<file path="config.mk">
export PLATFORM = ihp-sg13g2
export DESIGN_NAME = imm_decode_stage
export DESIGN_NICKNAME = d
export VERILOG_FILES = /design/src/rtl/imm_pkg.sv /design/src/rtl/imm_decode_stage_extend.sv /design/src/rtl/imm_decode_stage.sv
export SDC_FILE = /design/constraint.sdc
export NUM_CORES = 1
export LEC_CHECK = 0
export ABC_AREA = 1
export BUFFER_PORTS_ARGS = -buffer_cell sg13g2_buf_2
export CELL_PAD_IN_SITES_DETAIL_PLACEMENT = 0
export CELL_PAD_IN_SITES_GLOBAL_PLACEMENT = 1
export CORE_ASPECT_RATIO = 1.4
export CORE_MARGIN = 25
export CORE_UTILIZATION = 40
export CTS_BUF_LIST = sg13g2_buf_4 sg13g2_buf_8
export DETAILED_ROUTE_END_ITERATION = 6
export HOLD_SLACK_MARGIN = 0.1
export PLACE_DENSITY_LB_ADDON = 0.1
export SYNTH_ARGS = -nofsm -noshare
export SYNTH_HDL_FRONTEND = slang
export SYNTH_HIERARCHICAL = 1
export SYNTH_SLANG_ARGS = --single-unit
</file>
<file path="constraint.sdc">
create_clock -name clk -period 1.9 [get_ports clk]
set_clock_uncertainty 0.2 [all_clocks]
set_input_delay 0.285 -clock clk [delete_from_list [all_inputs] [get_ports clk]]
set_output_delay 0.285 -clock clk [all_outputs]
set_load 0.005 [all_outputs]
</file>
<file path="src/rtl/imm_pkg.sv">
// imm_pkg: shared definitions for the decode-stage immediate controller.
//   - opcode constants (instr[15:11])
//   - immediate select encodings (bit 3 = sign-extend, bits [2:0] = field)
//   - skid-buffer entry struct and occupancy state enum
//   - NOP_INSTR, the word presented when no entry is valid
package imm_pkg;

  localparam logic [4:0] OP_ADDSP3   = 5'b00000;
  localparam logic [4:0] OP_B        = 5'b00010;
  localparam logic [4:0] OP_BEQZ     = 5'b00100;
  localparam logic [4:0] OP_BNEZ     = 5'b00101;
  localparam logic [4:0] OP_SHIFT    = 5'b00110;
  localparam logic [4:0] OP_ADDIU3   = 5'b01000;
  localparam logic [4:0] OP_ADDIU    = 5'b01001;
  localparam logic [4:0] OP_ADDSP_BT = 5'b01100;  // ADDSP / BTEQZ share the opcode
  localparam logic [4:0] OP_LI       = 5'b01101;
  localparam logic [4:0] OP_CMPI     = 5'b01110;
  localparam logic [4:0] OP_LW_SP    = 5'b10010;
  localparam logic [4:0] OP_LW       = 5'b10011;
  localparam logic [4:0] OP_SW_SP    = 5'b11010;
  localparam logic [4:0] OP_SW       = 5'b11011;

  localparam logic [3:0] IMM_U8    = 4'b0000;
  localparam logic [3:0] IMM_S8    = 4'b1000;
  localparam logic [3:0] IMM_S4    = 4'b1001;
  localparam logic [3:0] IMM_S5    = 4'b1010;
  localparam logic [3:0] IMM_S11   = 4'b1011;
  localparam logic [3:0] IMM_SHAMT = 4'b0101;

  localparam logic [15:0] NOP_INSTR = 16'h0800;

  typedef struct packed {
    logic        valid;
    logic [15:0] instr;
    logic [3:0]  sel;
    logic [15:0] imm;
    logic        has_imm;
  } imm_entry_t;

  typedef enum logic [1:0] {
    ST_EMPTY = 2'd0,
    ST_ONE   = 2'd1,
    ST_FULL  = 2'd2
  } occ_state_e;

endpackage

</file>
<file path="src/rtl/imm_decode_stage_extend.sv">
// imm_extend: purely combinational immediate extractor/extender.
//   sel_i   in  4  : immediate select (bit 3 = sign-extend, [2:0] = field)
//   instr_i in  16 : instruction word
//   imm_o   out 16 : extended immediate
module imm_extend
  import imm_pkg::*;
(
  input  logic [3:0]  sel_i,
  input  logic [15:0] instr_i,
  output logic [15:0] imm_o
);

  logic sx;
  assign sx = sel_i[3];

  always_comb begin
    imm_o = '0;
    case (sel_i[2:0])
      IMM_U8[2:0]:  imm_o = {{8{sx & instr_i[7]}}, instr_i[7:0]};
      IMM_S4[2:0]:  imm_o = {{12{sx & instr_i[3]}}, instr_i[3:0]};
      IMM_S5[2:0]:  imm_o = {{11{sx & instr_i[4]}}, instr_i[4:0]};
      IMM_S11[2:0]: imm_o = {{5{sx & instr_i[10]}}, instr_i[10:0]};
      3'b100:       imm_o = {{13{sx & instr_i[4]}}, instr_i[4:2]};
      // Shift amount: a zero field encodes a shift by 8; never sign-extended.
      IMM_SHAMT[2:0]: begin
        if (instr_i[4:2] == 3'b000) imm_o = 16'd8;
        else                        imm_o = {13'd0, instr_i[4:2]};
      end
      default:      imm_o = '0;
    endcase
  end

endmodule

</file>
<file path="src/rtl/imm_decode_stage.sv">
// imm_decode_stage: decode-stage immediate controller with a 2-entry skid buffer.
//   clk       in  1  : rising-edge clock
//   rst       in  1  : asynchronous active-low reset
//   in_valid  in  1  / in_ready out 1 : upstream handshake
//   in_instr  in  16 : fetched instruction
//   flush     in  1  : squash all buffered entries (branch taken)
//   out_valid out 1  / out_ready in 1 : downstream handshake
//   instr_out out 16, im_src_sel out 4, imm_out out 16, has_imm out 1 : head entry
module imm_decode_stage #(
  parameter logic [15:0] NOP_INSTR = imm_pkg::NOP_INSTR
) (
  input  logic        clk,
  input  logic        rst,
  input  logic        in_valid,
  output logic        in_ready,
  input  logic [15:0] in_instr,
  input  logic        flush,
  output logic        out_valid,
  input  logic        out_ready,
  output logic [15:0] instr_out,
  output logic [3:0]  im_src_sel,
  output logic [15:0] imm_out,
  output logic        has_imm
);
  import imm_pkg::*;

  occ_state_e state_q;
  imm_entry_t head_q;
  imm_entry_t tail_q;

  logic [3:0]  dec_sel;
  logic        dec_has;
  logic [15:0] ext_imm;
  imm_entry_t  new_entry;
  logic        accept;
  logic        pop;

  always_comb begin
    dec_sel = IMM_U8;
    dec_has = 1'b1;
    case (in_instr[15:11])
      OP_ADDIU, OP_ADDSP3, OP_BEQZ, OP_BNEZ,
      OP_CMPI, OP_LW_SP, OP_SW_SP, OP_ADDSP_BT: dec_sel = IMM_S8;
      OP_ADDIU3:                                dec_sel = IMM_S4;
      OP_LW, OP_SW:                             dec_sel = IMM_S5;
      OP_B:                                     dec_sel = IMM_S11;
      OP_LI:                                    dec_sel = IMM_U8;
      OP_SHIFT:                                 dec_sel = IMM_SHAMT;
      default:                                  dec_has = 1'b0;
    endcase
  end

  imm_extend u_extend (
    .sel_i   (dec_sel),
    .instr_i (in_instr),
    .imm_o   (ext_imm)
  );

  always_comb begin
    new_entry.valid   = 1'b1;
    new_entry.instr   = in_instr;
    new_entry.sel     = dec_sel;
    new_entry.imm     = dec_has ? ext_imm : 16'h0000;
    new_entry.has_imm = dec_has;
  end

  // in_ready depends only on state, so out_ready never reaches it combinationally.
  assign in_ready = (state_q != ST_FULL);
  assign accept   = in_valid && in_ready;
  assign pop      = head_q.valid && out_ready;

  always_ff @(posedge clk or negedge rst) begin
    if (!rst) begin
      state_q <= ST_EMPTY;
      head_q  <= '0;
      tail_q  <= '0;
    end else if (flush) begin
      // Flush wins over any same-cycle accept or pop.
      state_q <= ST_EMPTY;
      head_q  <= '0;
      tail_q  <= '0;
    end else begin
      case (state_q)
        ST_EMPTY: begin
          if (accept) begin
            head_q  <= new_entry;
            state_q <= ST_ONE;
          end
        end
        ST_ONE: begin
          if (accept && pop) begin
            head_q <= new_entry;
          end else if (accept) begin
            tail_q  <= new_entry;
            state_q <= ST_FULL;
          end else if (pop) begin
            head_q  <= '0;
            state_q <= ST_EMPTY;
          end
        end
        ST_FULL: begin
          if (pop) begin
            head_q  <= tail_q;
            tail_q  <= '0;
            state_q <= ST_ONE;
          end
        end
        default: begin
          state_q <= ST_EMPTY;
          head_q  <= '0;
          tail_q  <= '0;
        end
      endcase
    end
  end

  assign out_valid  = head_q.valid;
  assign instr_out  = head_q.valid ? head_q.instr : NOP_INSTR;
  assign im_src_sel = head_q.valid ? head_q.sel : 4'd0;
  assign imm_out    = head_q.valid ? head_q.imm : 16'd0;
  assign has_imm    = head_q.valid & head_q.has_imm;

endmodule

</file>
==> results of run 1 <==
[worst max path at each step]
| stage | cells after the start | to | slack [ps] | startpoint |
|---|---|---|---|---|
| global placement | 14 | tail_q[12] | 50 | in_instr[11] |
| detailed placement | 14 | tail_q[15] | 30 | in_instr[11] |
| floorplan | 13 | head_q[13] | 200 | in_instr[15] |
| global route | 6 | im_src_sel[0] | 2 | out_valid |
| finish | 8 | head_q[24] | 190 | flush |
| CTS | 6 | instr_out[0] | 130 | out_valid |
[worst reg2reg max path, stage delays in order, from the launching register on]
cell and delay, ps:
dfrbpq_1 230, inv_4 50, nand2_2 60, nor2_1 120
buf_1 170, buf_1 150, buf_1 180, a22oi_1 140
o21ai_1 110
[layer usage]
layer	global-route usage, %	share of wire, %	vias to the layer above
Metal4	0	2.5	0
Metal1	-	-	2072
Metal2	17.04	55	1764
Metal3	10.20	43	79
Metal5	0	0	-
[power groups by stage]
stage	Combinational [W]	Clock (W)	Sequential, W
6_report	0.000854	0.00108	0.00264
5_1_grt	0.000979	0.00116	0.00265
4_1_cts	0.000877	0.00111	0.00264
3_5_place_dp	0.000818	0	0.00266
3_3_place_gp	0.000811	0	0.00265
2_1_floorplan	0.000455	0	0.00263
[synthesized netlist by cell type, drive strengths merged]
master / count
o21ai: 62
a21oi: 42
nand2: 126
inv: 91
dfrbpq: 78
nand4: 7
buf: 31
nor2: 35
a21o: 1
nor3: 2
nand3: 26
nand2b: 6
a22oi: 21
[sequential cells by signal, indices dropped and copies added (netlist names)]
register / flops
tail_q: 38
head_q: 37
out_valid: 1
state_q: 2
[cells by family after synthesis]
kind of cell           count (synthesis)  share of synthesized area, %
and+or+nand+nor                      202                         21.72
AOI/OAI and AO/OA                    126                         16.05
buffers and inverters                122                         10.67
DFF                                   78                         51.56
[stage by stage]
step | instance area, um2 | power [W] | hold slack [ps]
finish | 9321 | 0.004568 | 95.06
detailed placement | 8288 | 0.003478 | 82.65
global route | 9321 | 0.004789 | 115.3
global placement | 8288 | 0.003463 | 78.51
CTS | 9321 | 0.004620 | 100.1
floorplan | 7412 | 0.003084 | 68.04
[cell type report]
| cell class | instances | area (um2) |
|---|---|---|
| fill | 1091 | 8816 |
| inverter | 91 | 522.5 |
| multi-input combinational | 328 | 2800 |
| clock inverter | 2 | 10.89 |
| clock buffer | 17 | 401.0 |
| sequential | 78 | 3821 |
| timing repair buffer | 172 | 1765 |
[what timing repair did]
| action | CTS | global route |
|---|---|---|
| hold buffers | 38 | 0 |
| hold endpoints to repair | 41 | 0 |
| setup endpoints to repair | 0 | 0 |
==> impl_metrics.py, run 1 <==
metrics = {
    "pwr": {
        "power.share.clock_pct": 23.6,
        "internal_power_w": 0.003555,
        "power_leakage_nw": 597.4,
        "power_frac_seq_pct": 57.7,
        "p_sw_share_pct": 22.16,
        "power-per-cell-area_mw_per_mm2": 490.1,
        "switching_power_w": 0.001012,
        "ir_drop_v": 0.006451,
        "combPwrFrac_pct": 18.7,
    },
    "detailed_routing": {
        "drt_iter0_markers": 222,
        "vias": 3915,
        "viasPerCell": 5.690,
        "routed_wirelength_um": 16390,
        "ant_nets": 0,
        "metal4_length_um": 405,
        "wl_metal3_um": 7015,
        "first_pass_iters": 4,
        "wl_per_cell_um": 23.82,
        "drc": 0,
        "wl_metal2_um": 8967,
    },
    "grt": {
        "grt_max_degree": 17,
        "grt_pass1_vias": 4086,
        "track_usage_pct": 6.648,
        "grt_pass1_wl_um": 26210,
        "grt_overflow": 0,
        "antenna_found_initial": 0,
    },
    "cells_and_area": {
        "antenna_cells": 0,
        "layout_common_cells": "119 x nand2_1, 86 x inv_1, 78 x dfrbpq_1, 65 x buf_2, 64 x buf_1",
        "finalNetCount": 709,
        "final_util_pct": 51.39,
        "drive_gt1_share_pct": 15.84,
        "final_common_cell": "nand2_1",
        "final_cells": 688,
        "syn2layout_area_growth_pct": 25.75,
    },
    "clock_network": {
        "clk_latency_ps": 230,
        "htree_levels": 4,
        "post-cts-setup-buffers": 0,
        "cts_sinks": 78,
        "cts_tree": "done",
        "root_buffer": "buf_8",
        "cts_resized": 0,
        "numCtsBuffers": 17,
        "clk_pin_slew_worst_paths_ps": 30,
        "cts_buffer_depth": 2,
    },
    "synthesis": {
        "syn_nets": 549,
        "yosysTopAreaCell": "dfrbpq_1",
        "synth_area_leaders": "dfrbpq_1 52%, nand2_1 12%, o21ai_1 7.6%, inv_1 6.2%, a21oi_1 5.0%",
        "syn_area_mm2": 0.007412,
        "yosysWarnings": 4,
        "yosysSeqAreaShare_pct": 51.56,
        "synth_seq_cells": 78,
        "syn_avg_cell_area_um2": 14.04,
        "synth_top_area_share_pct": 51.56,
        "synth_cells": 528,
        "synth_cell_type_count": 23,
    },
    "die": {
        "initial_core_util_pct": 40.87,
        "rows": 42,
        "tap-cell-count": 0,
        "coreArea_mm2": 0.01814,
        "fp.dieW_um": 165.0,
        "io_pins": 60,
        "die_y_um": 211.1,
        "die_area_mm2": 0.03484,
    },
    "sta": {
        "worst_slack_ps": 190.3,
        "report.final.slew_viol_count": 0,
        "drv_fanout": 1,
        "fin_crit_ps": 1710,
        "finalCritPeriodShare_pct": 89.98,
        "clock.fmax_mhz": 584.9,
        "relSlewSlack_pct": 89.72,
        "setup_tns_ps": 0,
        "setup_viol": 0,
        "rsz0062_at_grt": "no",
        "worst_pin_slew_ps": 257.7,
        "hold_viol": 0,
    },
    "worst_hold_path": {
        "min_path_type": "flip-flop to flip-flop",
        "worstHoldStart": "head_q[27]",
        "min_path_cells": 2,
        "min_to": "head_q[27]",
    },
    "placement": {
        "place_inst": 631,
        "gp_congestion": 0.4720,
        "place_hpwl_um": 12700,
        "portBuffers": 59,
        "pre_cts_ws_ps": 25.72,
    },
    "flow_run": {
        "max-cap-violations": 0,
    },
    "worst_setup_path": {
        "cp-end-kind": "flip-flop",
        "worstPathMaxFanout": 7,
        "rrSetupSlack_ps": 350,
        "crit_path_top_delay_cell": "dlygate4sd3_1",
        "required_ps": 1790,
        "worst-path-buf-inv": 5,
        "cp-start-kind": "input pin",
        "r2r-end": "head_q[24]",
        "critical_path_class": "input pin to flip-flop",
        "crit_arrival_ps": 1600,
        "path_cells": "dlygate4sd3_1 -> buf_2 -> nor2_1 -> buf_1 -> buf_1 -> buf_1 -> a22oi_1 -> o21ai_1",
        "critPathTopFamily": "buffers and inverters",
        "path_common_cell": "buf_1",
        "rr_worst_depth": 8,
        "crit_path_max_incr_delay_ps": 360,
        "r2r-start": "state_q[0]",
    },
    "status": {
        "status": "finished with violations",
        "violations": "max-fanout violations",
    },
}
(Power assumes the default switching activity.)
==> run 2: changes to the inputs <==
Settings changed: CELL_PAD_IN_SITES_DETAIL_PLACEMENT 0 to not set, CELL_PAD_IN_SITES_GLOBAL_PLACEMENT 1 to not set, PLACE_DENSITY_LB_ADDON 0.1 to not set.
==> impl_metrics.py, run 2 (synthesis results as in run 1) <==
metrics = {
    "status": {
        "status": "finished with violations",
        "violations": "max-fanout violations",
    },
    "cells_and_area": {
        "max_flop_register": "tail_q",
        "stdcell_area_mm2": 0.009203,
        "antenna_cells": 0,
        "largest_reg_flops": 38,
        "reg.largest.list": "tail_q (38), head_q (37), state_q (2)",
        "layout_common_cells": "119 x nand2_1, 86 x inv_1, 78 x dfrbpq_1, 71 x buf_2, 62 x o21ai_1",
        "final_common_cell": "nand2_1",
        "syn2layout_area_growth_pct": 24.16,
        "drive_gt1_share_pct": 16.76,
        "finalNetCount": 701,
    },
    "clock_network": {
        "cts_tree": "done",
        "clk_latency_ps": 230,
        "post-cts-setup-buffers": 0,
        "numCtsBuffers": 17,
        "cts_sinks": 78,
        "root_buffer": "buf_8",
        "htree_levels": 4,
        "cts_buffer_depth": 2,
        "clk_pin_slew_worst_paths_ps": 30,
    },
    "flow_run": {
        "max-cap-violations": 0,
    },
    "placement": {
        "place_hpwl_um": 12160,
        "portBuffers": 59,
        "dpl_cell_area_mm2": 0.008261,
        "pre_cts_ws_ps": -28.86,
        "gp_congestion": 0.4882,
    },
    "sta": {
        "relSlewSlack_pct": 89.67,
        "rsz0062_at_grt": "no",
        "report.final.slew_viol_count": 0,
        "fin_crit_ps": 1732,
        "worst_pin_slew_ps": 258.9,
        "finalCritPeriodShare_pct": 91.15,
        "setup_tns_ps": 0,
        "worst_slack_ps": 168.2,
        "clock.fmax_mhz": 577.4,
        "hold_ws_ps": 91.68,
        "drv_fanout": 1,
        "setup_viol": 0,
        "hold_viol": 0,
    },
    "die": {
        "initial_core_util_pct": 40.87,
        "die_y_um": 211.1,
        "tap-cell-count": 0,
        "die_area_mm2": 0.03484,
        "io_pins": 60,
        "coreArea_mm2": 0.01814,
        "fp.dieW_um": 165.0,
        "rows": 42,
    },
    "worst_setup_path": {
        "cp-end-kind": "flip-flop",
        "crit_path_max_incr_delay_ps": 380,
        "crit_arrival_ps": 1640,
        "critical_path_class": "flip-flop to flip-flop",
        "crit_path_top_delay_cell": "dlygate4sd3_1",
        "path_cells": "nand2_1 -> nand2_1 -> nand2_2 -> a21oi_2 -> buf_2 -> buf_2 -> o21ai_1 -> dlygate4sd3_1",
        "required_ps": 1810,
        "cp-start-kind": "flip-flop",
        "worstPathMaxFanout": 8,
    },
    "detailed_routing": {
        "first_pass_iters": 4,
        "metal4_length_um": 763,
        "drt_iter0_markers": 239,
        "ant_nets": 0,
        "routed_wirelength_um": 15700,
        "routed.top_layer": "Metal4",
        "viasPerCell": 5.722,
        "vias": 3891,
        "wl_metal3_um": 6350,
        "wl_metal2_um": 8588,
        "wl_per_cell_um": 23.09,
        "drc": 0,
    },
    "pwr": {
        "power-per-cell-area_mw_per_mm2": 496.0,
        "power_leakage_nw": 604.9,
        "finalPower_w": 0.004565,
        "ir_drop_v": 0.006068,
    },
    "grt": {
        "grt_pass1_wl_um": 25190,
        "grt_max_degree": 17,
        "grt_pass1_vias": 3992,
        "grt_overflow": 0,
        "antenna_found_initial": 0,
        "track_usage_pct": 6.375,
    },
    "worst_hold_path": {
        "min_path_type": "flip-flop to flip-flop",
    },
}
## run 2: changes by cell type in the layout (fill, tap and decap cells not counted), sizes merged
cell and change:
buf -2, dlygate4sd3 -6
## run 2: timing repair
item,in CTS,in global routing
gates resized for setup,0,4
endpoints found under the hold margin,31,0
hold buffers,32,0
setup endpoints to repair,0,9
## run 2: per-layer routing
| metal | vias up | track usage, % |
|---|---|---|
| Metal5 | - | 0 |
| Metal3 | 94 | 9.202 |
| Metal1 | 2053 | - |
| Metal2 | 1744 | 17.04 |
| Metal4 | 0 | 0.02551 |
## run 2: through the flow
step / util, % / cells
global route: 50.74 / 680
global placement: 45.55 / 629
floorplan: - / 528
finish: 50.74 / 680
CTS: 50.70 / 680
detailed placement: 45.55 / 629
## run 2: worst max-delay path, delay by kind of cell, from the launching register on
kind                   cells  cell delay [ps]
AO/OA/AOI/OAI              2              140
buffers and inverters      3              700
flip-flops                 1              240
AND/OR/NAND/NOR            3              330
## run 2: worst paths after layout
| kind | start | to | slack, ps | depth (start not counted) |
|---|---|---|---|---|
| worst min-delay path | head_q[34] | head_q[34] | 90 | 2 |
| worst min register to register | head_q[34] | head_q[34] | 90 | 2 |
| worst max register to register | out_valid | tail_q[26] | 170 | 8 |
| min in group asynchronous | rst | head_q[16] | 430 | 2 |
| worst max-delay path | out_valid | tail_q[26] | 170 | 8 |
| max in group asynchronous | rst | tail_q[34] | 520 | 4 |
## run 2: cell type report
type                       count  area [um2]
fill                        1079        8934
sequential                    78        3821
multi-input combinational    328        2800
timing repair buffer         164        1647
inverter                      91       522.5
clock buffer                  17       401.0
clock inverter                 2       10.89
## run 2: report_power, final
part,switching [W],total [W],internal (W)
combinational,0.000499,0.000854,0.000355
sequential,0.0000834,0.00263,0.00255
clock,0.000424,0.00108,0.000653
